File: src/rtl/code_serializer_pkg.sv
// ---------------------------------------------------------------------------
// code_serializer_pkg
// Shared constants for the combination-lock entry stage.
//   - Default code width, debounce length and guard length. The downstream
//     detector imports the same defaults so both ends agree on code width.
//   - FSM state encodings for the serializer.
// ---------------------------------------------------------------------------
package code_serializer_pkg;

    localparam int CODE_W_DEF          = 4;
    localparam int DEBOUNCE_CYCLES_DEF = 16;
    localparam int GUARD_BITS_DEF      = 2;

    // Serializer FSM encodings. Any other value recovers to IDLE.
    localparam logic [1:0] ST_IDLE  = 2'b00;
    localparam logic [1:0] ST_SHIFT = 2'b01;
    localparam logic [1:0] ST_GUARD = 2'b10;

endpackage

File: src/rtl/code_serializer_if.sv
// ---------------------------------------------------------------------------
// code_serializer_if
// Groups the user-facing and detector-facing signals of the serializer.
//   btn_raw    : raw "send" button (bouncing, asynchronous)
//   code_sw    : code switches, CODE_W bits
//   x_out      : serial code bit to the detector
//   busy       : frame (code plus guard) in flight
//   frame_done : one-cycle pulse on the last guard-bit cycle
// Modports: master drives button/switches, slave is the serializer.
// ---------------------------------------------------------------------------
interface code_serializer_if
    import code_serializer_pkg::*;
#(
    parameter int CODE_W = CODE_W_DEF
);
    logic              btn_raw;
    logic [CODE_W-1:0] code_sw;
    logic              x_out;
    logic              busy;
    logic              frame_done;

    modport master (
        output btn_raw,
        output code_sw,
        input  x_out,
        input  busy,
        input  frame_done
    );

    modport slave (
        input  btn_raw,
        input  code_sw,
        output x_out,
        output busy,
        output frame_done
    );
endinterface

File: src/rtl/code_serializer_btn_debounce.sv
// ---------------------------------------------------------------------------
// btn_debounce
// Synchronizes and debounces a raw push-button and emits a single-cycle
// `press` pulse on each accepted 0->1 change of the debounced level.
//   clk     : system clock
//   reset   : asynchronous, active-high reset
//   btn_raw : raw asynchronous button
//   press   : one-cycle pulse, 2+DEBOUNCE_CYCLES clocks after btn_raw is
//             first sampled high (if it stays high)
// ---------------------------------------------------------------------------
module btn_debounce #(
    parameter int DEBOUNCE_CYCLES = 16
) (
    input  logic clk,
    input  logic reset,
    input  logic btn_raw,
    output logic press
);

    // Counter only has to hold 0..DEBOUNCE_CYCLES-1.
    localparam int CNT_W = $clog2(DEBOUNCE_CYCLES);

    logic             sync1_q;
    logic             sync2_q;
    logic             stable_q;
    logic             stable_d;
    logic             stable_prev_q;
    logic             press_q;
    logic [CNT_W-1:0] cnt_q;
    logic [CNT_W-1:0] cnt_d;

    // Count consecutive samples disagreeing with the stable level; the
    // DEBOUNCE_CYCLES-th such sample flips the level.
    always_comb begin
        // NOTE: every variable gets a default first so no path leaves it unassigned (no latch).
        cnt_d    = '0;
        stable_d = stable_q;
        if (sync2_q != stable_q) begin
            if (cnt_q == CNT_W'(DEBOUNCE_CYCLES - 1)) begin
                stable_d = sync2_q;
            end else begin
                cnt_d = cnt_q + 1'b1;
            end
        end
    end

    always_ff @(posedge clk or posedge reset) begin
        if (reset) begin
            sync1_q       <= 1'b0;
            sync2_q       <= 1'b0;
            stable_q      <= 1'b0;
            stable_prev_q <= 1'b0;
            press_q       <= 1'b0;
            cnt_q         <= '0;
        end else begin
            // NOTE: non-blocking assignments so every flop samples pre-edge values.
            sync1_q       <= btn_raw;
            sync2_q       <= sync1_q;
            stable_q      <= stable_d;
            stable_prev_q <= stable_q;
            press_q       <= stable_q & ~stable_prev_q;
            cnt_q         <= cnt_d;
        end
    end

    assign press = press_q;

endmodule

File: src/rtl/code_serializer.sv
// ---------------------------------------------------------------------------
// code_serializer
// Converts the code on the switches into a bit-serial frame on x_out when
// the debounced "send" button is pressed: CODE_W bits MSB-first followed by
// GUARD_BITS forced zeros. x_out idles low between frames.
//   clk   : system clock
//   reset : asynchronous, active-high reset
//   bus   : code_serializer_if.slave (btn_raw, code_sw in; x_out, busy,
//           frame_done out, all outputs registered)
// ---------------------------------------------------------------------------
module code_serializer
    import code_serializer_pkg::*;
#(
    parameter int CODE_W          = CODE_W_DEF,
    parameter int DEBOUNCE_CYCLES = DEBOUNCE_CYCLES_DEF,
    parameter int GUARD_BITS      = GUARD_BITS_DEF
) (
    input  logic             clk,
    input  logic             reset,
    code_serializer_if.slave bus
);

    localparam int BIT_W = (CODE_W > 1) ? $clog2(CODE_W) : 1;
    localparam int GRD_W = $clog2(GUARD_BITS + 1);

    logic              press;

    logic [1:0]        state_q;
    logic [1:0]        state_d;
    logic [CODE_W-1:0] shift_q;
    logic [CODE_W-1:0] shift_d;
    logic [BIT_W-1:0]  bit_cnt_q;
    logic [BIT_W-1:0]  bit_cnt_d;
    logic [GRD_W-1:0]  guard_cnt_q;
    logic [GRD_W-1:0]  guard_cnt_d;
    logic              x_out_q;
    logic              x_out_d;
    logic              busy_q;
    logic              busy_d;
    logic              frame_done_q;
    logic              frame_done_d;

    btn_debounce #(
        .DEBOUNCE_CYCLES (DEBOUNCE_CYCLES)
    ) u_btn_debounce (
        .clk     (clk),
        .reset   (reset),
        .btn_raw (bus.btn_raw),
        .press   (press)
    );

    always_comb begin
        state_d     = state_q;
        shift_d     = shift_q;
        bit_cnt_d   = bit_cnt_q;
        guard_cnt_d = guard_cnt_q;

        case (state_q)
            ST_IDLE: begin
                // Presses seen in any other state are simply dropped.
                if (press) begin
                    shift_d     = bus.code_sw;
                    bit_cnt_d   = '0;
                    guard_cnt_d = '0;
                    state_d     = ST_SHIFT;
                end
            end
            ST_SHIFT: begin
                if (bit_cnt_q == BIT_W'(CODE_W - 1)) begin
                    guard_cnt_d = '0;
                    state_d     = ST_GUARD;
                end else begin
                    bit_cnt_d = bit_cnt_q + 1'b1;
                    shift_d   = shift_q << 1;
                end
            end
            ST_GUARD: begin
                if (guard_cnt_q == GRD_W'(GUARD_BITS - 1)) begin
                    state_d = ST_IDLE;
                end else begin
                    guard_cnt_d = guard_cnt_q + 1'b1;
                end
            end
            default: begin
                state_d = ST_IDLE;
            end
        endcase

        // Outputs are decoded from the next state and registered, so they
        // line up with the state that is current once the edge has passed.
        x_out_d      = (state_d == ST_SHIFT) & shift_d[CODE_W-1];
        busy_d       = (state_d == ST_SHIFT) | (state_d == ST_GUARD);
        frame_done_d = (state_d == ST_GUARD) &
                       (guard_cnt_d == GRD_W'(GUARD_BITS - 1));
    end

    always_ff @(posedge clk or posedge reset) begin
        if (reset) begin
            state_q      <= ST_IDLE;
            shift_q      <= '0;
            bit_cnt_q    <= '0;
            guard_cnt_q  <= '0;
            x_out_q      <= 1'b0;
            busy_q       <= 1'b0;
            frame_done_q <= 1'b0;
        end else begin
            state_q      <= state_d;
            shift_q      <= shift_d;
            bit_cnt_q    <= bit_cnt_d;
            guard_cnt_q  <= guard_cnt_d;
            x_out_q      <= x_out_d;
            busy_q       <= busy_d;
            frame_done_q <= frame_done_d;
        end
    end

    assign bus.x_out      = x_out_q;
    assign bus.busy       = busy_q;
    assign bus.frame_done = frame_done_q;

endmodule

File: src/flat_wrapper.sv
// flat-port wrapper written by rule: the top's interface ports become plain ports
module code_serializer_flat import code_serializer_pkg::*;
#(
    parameter int CODE_W          = CODE_W_DEF,
    parameter int DEBOUNCE_CYCLES = DEBOUNCE_CYCLES_DEF,
    parameter int GUARD_BITS      = GUARD_BITS_DEF
)
  (clk, reset, bus_btn_raw, bus_code_sw, bus_x_out, bus_busy, bus_frame_done);
  code_serializer_if #(.CODE_W(CODE_W)) bus_i ();
  input  logic clk;
  input  logic reset;
  input wire logic [$bits(bus_i.btn_raw)-1:0] bus_btn_raw;
  input wire logic [$bits(bus_i.code_sw)-1:0] bus_code_sw;
  output wire logic [$bits(bus_i.x_out)-1:0] bus_x_out;
  output wire logic [$bits(bus_i.busy)-1:0] bus_busy;
  output wire logic [$bits(bus_i.frame_done)-1:0] bus_frame_done;
  assign bus_i.btn_raw = bus_btn_raw;
  assign bus_i.code_sw = bus_code_sw;
  assign bus_x_out = bus_i.x_out;
  assign bus_busy = bus_i.busy;
  assign bus_frame_done = bus_i.frame_done;
  code_serializer #(.CODE_W(CODE_W), .DEBOUNCE_CYCLES(DEBOUNCE_CYCLES), .GUARD_BITS(GUARD_BITS)) u_core (.clk(clk), .reset(reset), .bus(bus_i));
endmodule
File: config.mk
export PLATFORM = asap7
export DESIGN_NAME = code_serializer_flat
export DESIGN_NICKNAME = d
export VERILOG_FILES = /design/src/rtl/code_serializer_pkg.sv /design/src/rtl/code_serializer_if.sv /design/src/rtl/code_serializer_btn_debounce.sv /design/src/rtl/code_serializer.sv /design/src/flat_wrapper.sv
export SDC_FILE = /design/constraint.sdc
export NUM_CORES = 1
export LEC_CHECK = 0
export BUFFER_PORTS_ARGS = -buffer_cell BUFx2_ASAP7_75t_R
export CORE_ASPECT_RATIO = 1.5
export CORE_MARGIN = 1
export CORE_UTILIZATION = 35
export CORNER = WC
export DETAILED_ROUTE_END_ITERATION = 10
export GPL_TIMING_DRIVEN = 0
export HOLD_SLACK_MARGIN = 6.0
export MAX_ROUTING_LAYER = M5
export SYNTH_ARGS = -nofsm -noshare
export SYNTH_HDL_FRONTEND = slang
export SYNTH_SLANG_ARGS = --single-unit
File: constraint.sdc
# times in ps, capacitances in fF
create_clock -name clk -period 850 [get_ports clk]
set_clock_uncertainty 20 [all_clocks]
set_input_delay 127.5 -clock clk [delete_from_list [all_inputs] [get_ports clk]]
set_output_delay 127.5 -clock clk [all_outputs]
set_load 3 [all_outputs]
==> flow_metrics.tcl, run 1 <==
set metrics [dict create \
    rsz0062_at_grt "false" \
    pin_count 10 \
    synth_cell_types 28 \
    drt_iter0_drc 11 \
    grt-ovfl-total 0 \
    nFillCells 220 \
    die_area_um2 69.31 \
    clock_latency_ps 71 \
    start_util 0.3613 \
    htree_levels 1 \
    wl_per_cell_um 1.157 \
    port_buffers 9 \
    cts_root_buf "BUFx2" \
    clock_sinks 21 \
    holdPathEnd "u_core.u_btn_debounce.sync1_q" \
    rows 28 \
    cts_tree "done" \
    slew_violations 0 \
    hpwl_um 150.9 \
    fin_crit_ps 366.5 \
    rrSetupSlack_ps 533 \
    cts_resized 0 \
    cp-start-kind "flop" \
    via_per_inst 4.773 \
    r2r_end "u_core.guard_cnt_q[0]" \
    setup_tns_ps 0 \
    period_share 0.4312 \
    ctsHoldBuffers 0 \
    wirelength_m2_um 66 \
    place_ws_ps 535.6 \
    crit_chain "INVx1, BUFx2" \
    nets 124 \
    path_max_fanout 1 \
    cp_slowest_stage_delay_ps 96 \
    cp-end-kind "primary output" \
    critical_path_class "flop to primary output" \
    worstRegToRegCells 5 \
    diodes 0 \
    synth_area_um2 13.87 \
    p_leak_uw 0.1711 \
    setup_ws_ps 483.5 \
    num_vias 821 \
    powerDensity_nw_per_um2 1987 \
    ys_seq_area_frac 0.5741 \
    highest_layer "M5" \
    ys_seq_elements 21 \
    track_usage 0.04987 \
    drt_pass1_iterations 3 \
    cp-startpoint "u_core.bus.frame_done" \
    ant_nets 0 \
    seq_area_um2 7.961 \
    grt_pass1_vias 798 \
    ir_drop_mv 0.8630 \
    grt_pass1_wl_um 339 \
    core_area_um2 38.37 \
    wl_m3_um 110 \
    die_h_um 9.709 \
    multiInputGateArea_um2 4.564 \
    hold_viol_final 0 \
    r2r-start "u_core.state_q[1]" \
    hold_start "bus_btn_raw" \
    wl_m4_um 10 \
    yosys_warnings 1 \
    routabilityCongestion 0.4748 \
    relSlewSlack 0.1750 \
    wirelength_um 199 \
    outcome "finished clean" \
    cts_setup_buffers 0 \
    worst_pin_slew_ps 264.0 \
    path_delay_family "flip-flops" \
    syn_inst 83 \
    numCtsBuffers 3 \
    grt_start_max_net_pins 22 \
    fmaxAchievable_ghz 2.729 \
    die_x_um 7.139 \
    setup_violations 0 \
    area_growth_pct 25.86 \
    hp-class "input port to flop" \
    avgSynthCellArea_um2 0.1671 \
    fin_hold_ws_ps 26.19 \
    cts_buffer_depth 2 \
    arrival_ps 219 \
    cp.required_ps 703 \
    cap_violations 0 \
    clkSlewWorstSetupHoldPaths_ps 57 \
    drive_gt1_frac 0.3103 \
    drc_errors 0 \
    cpMaxStageDelayCell "DFFASRHQNx1" \
    whs_path_depth 1 \
    worst-path-buf-inv 2 \
]
==> worst reg2reg max path: stages, from the launching register on <==
cell and delay [ps]:
DFFASRHQNx1 103, BUFx6f 41, OR2x2 39, OA22x2 40, OA211x2 51, BUFx6f 27
==> power by group <==
part | total, uW | internal [uW] | switching (uW)
sequential | 15.8 | 15.0 | 0.789
combinational | 5.25 | 2.25 | 2.88
clock | 13.6 | 6.70 | 6.89
total | 34.7 | 24.0 | 10.6
==> area by class of cell <==
type | count | share of cell area
Buffer | 5 | 0.03592
Tap cell | 56 | 0.09357
Inverter | 15 | 0.03843
Multi-Input combinational cell | 41 | 0.2615
Tie cell | 21 | 0.05263
Timing Repair Buffer | 9 | 0.03759
Clock buffer | 4 | 0.02423
Sequential cell | 21 | 0.4561
==> logic make-up (layout without fill, tap and decap cells) <==
family / after synthesis / count (layout) / synth area share
AO/OA/AOI/OAI: 17 / 17 / 0.1514
XOR/XNOR: 2 / 2 / 0.02313
flip-flops: 21 / 21 / 0.5741
other: 1 / 21 / 0.003155
buffers and inverters: 20 / 33 / 0.09359
AND/OR/NAND/NOR: 22 / 22 / 0.1546
==> layer usage <==
metal	track usage	up-vias
M1	-	317
M2	0.07131	460
M3	0.07749	33
M4	0.01095	11
M5	0.02794	0
M6	-	0
M7	-	-
==> registers in the layout, summed over array words and instances, names as in the netlist <==
signal	flops
u_core.bit_cnt_q	2
u_core.bus.busy	1
u_core.bus.frame_done	1
u_core.bus.x_out	1
u_core.guard_cnt_q	2
u_core.shift_q	3
u_core.state_q	2
u_core.u_btn_debounce.cnt_q	4
u_core.u_btn_debounce.press	1
u_core.u_btn_debounce.stable_prev_q	1
u_core.u_btn_debounce.stable_q	1
u_core.u_btn_debounce.sync1_q	1
u_core.u_btn_debounce.sync2_q	1
==> through the flow <==
step / std cells / instance area (um^2) / utilization / total power (uW)
after floorplan: 103 / 14.74 / - / 20.66
after global placement: 168 / 17.03 / 0.4438 / 21.45
after detailed placement: 168 / 17.03 / 0.4438 / 21.57
after CTS: 172 / 17.45 / 0.4548 / 34.98
after global routing: 172 / 17.45 / 0.4548 / 35.99
final: 172 / 17.45 / 0.4548 / 34.68
==> cells in the mapped netlist, drive strengths merged <==
| cell | count | area [um^2] |
|---|---|---|
| AND2 | 4 | 0.4082 |
| AND3 | 3 | 0.2624 |
| AND4 | 3 | 0.3353 |
| AO21 | 1 | 0.08748 |
| AO22 | 2 | 0.2624 |
| AO221 | 2 | 0.2916 |
| AOI21 | 1 | 0.1166 |
| BUF | 5 | 0.6269 |
| DFFASRHQN | 21 | 7.961 |
| INV | 15 | 0.6707 |
| NAND2 | 3 | 0.2624 |
| NOR2 | 2 | 0.1750 |
| NOR3 | 1 | 0.1604 |
| OA21 | 2 | 0.2041 |
| OA211 | 4 | 0.4666 |
| OA22 | 1 | 0.1458 |
| OAI21 | 2 | 0.2333 |
| OAI22 | 2 | 0.2916 |
| OR2 | 2 | 0.1750 |
| OR3 | 3 | 0.2624 |
| OR4 | 1 | 0.1021 |
| TIEHI | 1 | 0.04374 |
| XOR2 | 2 | 0.3208 |
==> worst max-delay path by stage <==
stage                                       end  slack, ps  cells after the start
after global placement    u_core.guard_cnt_q[0]        537                      5
after floorplan           u_core.guard_cnt_q[0]        543                      5
final                            bus_frame_done        484                      2
after global routing             bus_frame_done        475                      2
after CTS                        bus_frame_done        481                      2
after detailed placement  u_core.guard_cnt_q[0]        536                      5
==> cell usage in the layout, fill, tap and decap left out, types with 3 or more instances in the layout <==
cell type / netlist / layout
AND2x2: 3 / 3
AND3x1: 3 / 3
BUFx2: 1 / 13
BUFx6f: 3 / 3
DFFASRHQNx1: 21 / 21
INVx1: 14 / 14
NAND2x1: 3 / 3
OA211x2: 4 / 4
OR3x1: 3 / 3
TIEHIx1: 1 / 21
(Power assumes the default switching activity.)
==> run 2: changes to the inputs <==
- ABC_AREA: not set -> 1
- clock period: 850 -> 368 ps (I/O delays scaled with it)
==> run 2 against run 1 <==
First-iteration DRC count fell by 55%. Register-to-register slack worse by 520 ps. Hold slack worse by 13 ps. Setup slack got worse by 470 ps. Synthesized area up 6.8%. Combinational power grew to 2.7 times the previous value. Core utilization rose by 0.27 points. Synthesized cell count increased by 16%. Largest cell class unchanged.
==> flow_metrics.tcl, run 2 <==
set metrics [dict create \
    drt_pass1_iterations 2 \
    largestRegisters "u_core.u_btn_debounce.cnt_q: 4 flops, u_core.shift_q: 3 flops" \
    setup_tns_ps 0 \
    nFillCells 230 \
    hp-class "input port to flop" \
    p_sw_uw 28.56 \
    setup_ws_ps 9.323 \
    area_growth_pct 26.68 \
    cp.required_ps 385 \
    combPwrFrac 0.167 \
    die_area_um2 72.87 \
    clock_latency_ps 68 \
    start_util 0.3612 \
    synth_top_area_share 0.5374 \
    setup_violations 0 \
    clock_sinks 21 \
    slew_violations 0 \
    rsz0062_at_grt "false" \
    drt_iter0_drc 5 \
    cts_setup_buffers 0 \
    cp-start-kind "flop" \
    ir_drop_mv 1.959 \
    diodes 0 \
    swShare 0.3316 \
    ys_seq_area_frac 0.5374 \
    final_common_cell "INVx1" \
    synthTopCellsByArea "DFFASRHQNx1 (54%), NAND2x1 (7.1%), INVx1 (6.5%), OAI21x1 (5.5%), NOR2x1 (4.1%)" \
    ys_seq_elements 21 \
    fmaxAchievable_ghz 2.788 \
    arrival_ps 376 \
    path_max_fanout 5 \
    routabilityCongestion 0.5205 \
    via_per_inst 4.337 \
    seq_area_um2 7.961 \
    largest_register_ffs 4 \
    nets 143 \
    port_buffers 9 \
    ctsHoldBuffers 4 \
    wl_m4_um 8 \
    cts_root_buf "BUFx2" \
    yosysTopAreaCell "DFFASRHQNx1" \
    clkPwrFrac 0.278 \
    synth-main-ff-cell "DFFASRHQNx1" \
    cts_resized 0 \
    period_share 0.9747 \
    pin_count 10 \
    cts_buffer_depth 2 \
    grt_pass1_vias 846 \
    htree_levels 1 \
    numCtsBuffers 3 \
    hold_viol_final 0 \
    wirelength_m2_um 65 \
    layout_common_cells "INVx1 (22), DFFASRHQNx1 (21), TIEHIx1 (21), BUFx2 (19), NAND2x1 (12)" \
    ant_nets 0 \
    die_x_um 7.311 \
    critical_path_class "flop to flop" \
    core_area_um2 41.01 \
    track_usage 0.04733 \
    relSlewSlack 0.1580 \
    die_h_um 9.967 \
    grt_pass1_wl_um 333 \
    fin_crit_ps 358.7 \
    cp-end-kind "flop" \
    num_vias 837 \
    multiInputGateArea_um2 5.613 \
    synthArstFlopShare 1.000 \
    outcome "finished clean" \
    place_ws_ps 15.46 \
    grt-ovfl-total 0 \
    cap_violations 0 \
    p_leak_uw 0.1704 \
    synth_area_um2 14.81 \
    cts_tree "done" \
    syn_inst 96 \
    clkSlewWorstSetupHoldPaths_ps 53 \
    avgSynthCellArea_um2 0.1543 \
    worst_pin_slew_ps 269.4 \
    powerDensity_nw_per_um2 4589 \
    drive_gt1_frac 0.2370 \
    synth_most_common_cell "INVx1" \
    yosys_warnings 1 \
    p_int_uw 57.38 \
    rows 29 \
    grt_start_max_net_pins 22 \
    wirelength_um 195 \
    power_frac_seq 0.556 \
    synth_cell_types 20 \
    drc_errors 0 \
    wl_m3_um 114 \
    regMostFlops "u_core.u_btn_debounce.cnt_q" \
    hpwl_um 150.8 \
    wl_per_cell_um 1.010 \
    netlist_top_cells_count "INVx1 (22), DFFASRHQNx1 (21), NAND2x1 (12), NOR2x1 (7), OAI21x1 (7)" \
]
==> run 2: metrics by stage <==
| step | util | hold WS (ps) | power, uW | std cells | instance area (um^2) |
|---|---|---|---|---|---|
| 2_1_floorplan | - | 16.34 | 60.25 | 116 | 15.69 |
| 3_3_place_gp | 0.4397 | 42.20 | 62.47 | 183 | 18.04 |
| 3_5_place_dp | 0.4397 | 42.09 | 62.74 | 183 | 18.04 |
| 4_1_cts | 0.4540 | 6.691 | 86.68 | 191 | 18.62 |
| 5_1_grt | 0.4575 | 13.79 | 89.73 | 193 | 18.76 |
| 6_report | 0.4575 | 12.94 | 86.10 | 193 | 18.76 |
==> run 2: cell families after synthesis <==
| kind of cell | share of synthesized area |
|---|---|
| XOR/XNOR | 0.01083 |
| AO/OA/AOI/OAI | 0.1043 |
| AND/OR/NAND/NOR | 0.2638 |
| buffers and inverters | 0.08071 |
| other | 0.002953 |
| flip-flops | 0.5374 |
==> run 2: cell type report <==
| type | instances | share of cell area |
|---|---|---|
| clock buffer | 4 | 0.01554 |
| inverter | 25 | 0.06371 |
| multi-input combinational | 49 | 0.2991 |
| sequential | 21 | 0.4242 |
| tap | 58 | 0.09013 |
| tie | 21 | 0.04895 |
| timing repair buffer | 15 | 0.05827 |
==> run 2: metal layers <==
| layer | track usage | part of all wire | up-vias |
|---|---|---|---|
| M3 | 0.08316 | 0.58 | 13 |
| M1 | - | - | 340 |
| M5 | 0.01715 | 0.036 | 0 |
| M7 | - | 0 | - |
| M4 | 0.01244 | 0.041 | 9 |
| M6 | - | 0 | 0 |
| M2 | 0.06219 | 0.33 | 475 |
==> run 2: worst paths after layout <==
path                            depth (start not counted)  slack, ps                     startpoint                            end
worst min register to register                          1         48  u_core.u_btn_debounce.sync1_q  u_core.u_btn_debounce.sync2_q
worst max register to register                          5          9              u_core.state_q[1]            u_core.bit_cnt_q[0]
max in group asynchronous                               2        245                          reset              u_core.shift_q[0]
min in group asynchronous                               2         27                          reset  u_core.u_btn_debounce.sync1_q
worst min-delay path                                    5         13                 bus_code_sw[1]              u_core.shift_q[1]
worst max-delay path                                    5          9              u_core.state_q[1]            u_core.bit_cnt_q[0]
==> run 2: worst max-delay path: stages (launching register included) <==
cell and delay [ps]:
DFFASRHQNx1 141, INVx2 37, NOR2x2 27, NAND2x2 46, NAND2x2 32, OAI21x1 22
==> run 2: power by group through the flow <==
stage / Combinational, uW / Clock [uW] / Sequential (uW)
2_1_floorplan: 11.6 / 0 / 48.6
3_3_place_gp: 13.3 / 0 / 49.1
3_5_place_dp: 13.5 / 0 / 49.2
4_1_cts: 14.2 / 24.5 / 48.0
5_1_grt: 15.3 / 26.1 / 48.3
6_report: 14.3 / 23.9 / 47.8
==> run 3: changes to the inputs <==
- clock period: 368 -> 455 ps (I/O delays scaled with it)
==> run 3 against run 2 <==
Total power is 19% lower. Flip-flop and latch count stayed put. Maximum frequency hardly changed. Clock power is 19% lower. Hold slack better by 9.1 ps. Via count is 0.96% lower.
==> flow_metrics.tcl, run 3 (synthesis results as in run 2) <==
set metrics [dict create \
    drc_errors 0 \
    clock_latency_ps 68 \
    pin_count 10 \
    drive_gt1_frac 0.2256 \
    port_buffers 9 \
    cp-end-kind "flop" \
    top_usage_layer "M3" \
    hp-class "input port to flop" \
    final_common_cell "INVx1" \
    worstRegToRegCells 5 \
    cpMaxStageDelayCell "DFFASRHQNx1" \
    numCtsBuffers 3 \
    cp-start-kind "flop" \
    htree_levels 1 \
    drt_pass1_iterations 2 \
    cp.depth 5 \
    powerDensity_nw_per_um2 3729 \
    wirelength_um 194 \
    hpwl_um 150.8 \
    cp.required_ps 472 \
    grt-ovfl-total 0 \
    largestRegisters "u_core.u_btn_debounce.cnt_q: 4 flops, u_core.shift_q: 3 flops" \
    grt_start_max_net_pins 22 \
    cts_tree "done" \
    outcome "finished clean" \
    track_usage 0.04733 \
    nFillCells 228 \
    utilization 0.4540 \
    drt_iter0_drc 6 \
    slew_violations 0 \
    ant_nets 0 \
    cts_setup_buffers 0 \
    core_area_um2 41.01 \
    cts_root_buf "BUFx2" \
    path_common_cell "NAND2x2" \
    setup_ws_ps 96.43 \
    period_share 0.7881 \
    cap_violations 0 \
    area_growth_pct 25.69 \
    worst-path-buf-inv 1 \
    fin_hold_ws_ps 22.04 \
    gr-usage-m3 0.08316 \
    layout_common_cells "INVx1 (22), DFFASRHQNx1 (21), TIEHIx1 (21), BUFx2 (17), NAND2x1 (12)" \
    rows 29 \
    hold_viol_final 0 \
    critical_path_class "flop to flop" \
    rsz0062_at_grt "false" \
    cts_buffer_depth 2 \
    nets 141 \
    clkSlewWorstSetupHoldPaths_ps 53 \
    cp_slowest_stage_delay_ps 141 \
    grtUsagem2 0.06219 \
    die_h_um 9.967 \
    crit_chain "INVx2, NOR2x2, NAND2x2, NAND2x2, OAI21x1" \
    die_x_um 7.311 \
    wl_per_cell_um 1.016 \
    die_area_um2 72.87 \
    worst_pin_slew_ps 269.4 \
    grt.m4_usage 0.01244 \
    routabilityCongestion 0.5205 \
    ir_drop_mv 1.584 \
    setup_violations 0 \
    p_leak_uw 0.1686 \
    arrival_ps 376 \
    path_delay_family "flip-flops" \
    grt_pass1_wl_um 333 \
    clock_sinks 21 \
    whs_path_depth 4 \
    setup_tns_ps 0 \
    start_util 0.3612 \
    relSlewSlack 0.1580 \
    path_max_fanout 5 \
    largest_register_ffs 4 \
    num_vias 829 \
    place_ws_ps 102.5 \
    diodes 0 \
    fmaxAchievable_ghz 2.789 \
    via_per_inst 4.340 \
    grt_pass1_vias 846 \
    regMostFlops "u_core.u_btn_debounce.cnt_q" \
    fin_crit_ps 358.6 \
]
==> run 3: cell count changes in the layout (fill, tap and decap cells not counted), sizes merged <==
cell	delta
BUF	-2
==> run 3: worst reg2reg max path: cells and delay by family, from the launching register on <==
family / cells / stage delay (ps)
buf+inv: 1 / 38
simple gates: 3 / 106
flops: 1 / 141
compound gates: 1 / 23
==> run 3: final cells by class <==
| cell class | count | area (um^2) | area share |
|---|---|---|---|
| Clock buffer | 4 | 0.2916 | 0.01566 |
| Inverter | 25 | 1.196 | 0.06421 |
| Multi-Input combinational cell | 49 | 5.613 | 0.3015 |
| Sequential cell | 21 | 7.961 | 0.4276 |
| Tap cell | 58 | 1.691 | 0.09084 |
| Tie cell | 21 | 0.9185 | 0.04933 |
| Timing Repair Buffer | 13 | 0.9477 | 0.05090 |
==> run 3: power breakdown <==
group / leakage [uW] / switching (uW) / internal, uW
Clock: 0.00377 / 12.4 / 6.98
Sequential: 0.0436 / 4.34 / 34.3
Combinational: 0.121 / 6.34 / 4.95
Total: 0.169 / 23.0 / 46.2
==> run 3: path summary, 6_finish.rpt <==
check,startpoint,slack [ps],endpoint
max,u_core.state_q[1],96,u_core.bit_cnt_q[0]
min,bus_code_sw[3],22,u_core.bus.x_out
max reg2reg,u_core.state_q[1],96,u_core.bit_cnt_q[0]
min reg2reg,u_core.u_btn_debounce.sync1_q,48,u_core.u_btn_debounce.sync2_q
max in group asynchronous,reset,319,u_core.shift_q[0]
min in group asynchronous,reset,40,u_core.u_btn_debounce.sync1_q
==> run 3: timing repair <==
| item | in CTS | in global routing |
|---|---|---|
| hold buffers | 4 | 0 |
| resized for setup | 0 | 0 |
| endpoints found under the hold margin | 3 | 0 |
==> run 3: layer usage <==
| metal | up-vias | wire length, um | share of wire |
|---|---|---|---|
| M5 | 0 | 7 | 0.036 |
| M2 | 471 | 63 | 0.32 |
| M3 | 13 | 113 | 0.58 |
| M1 | 336 | - | - |
| M6 | 0 | 0 | 0 |
| M7 | - | 0 | 0 |
| M4 | 9 | 10 | 0.052 |
==> run 3: through the flow <==
step	area (um^2)	instances	total power, uW
floorplan	15.69	116	48.76
global placement	18.04	183	50.56
detailed placement	18.04	183	50.78
CTS	18.62	191	70.14
global route	18.62	191	72.38
finish	18.62	191	69.43
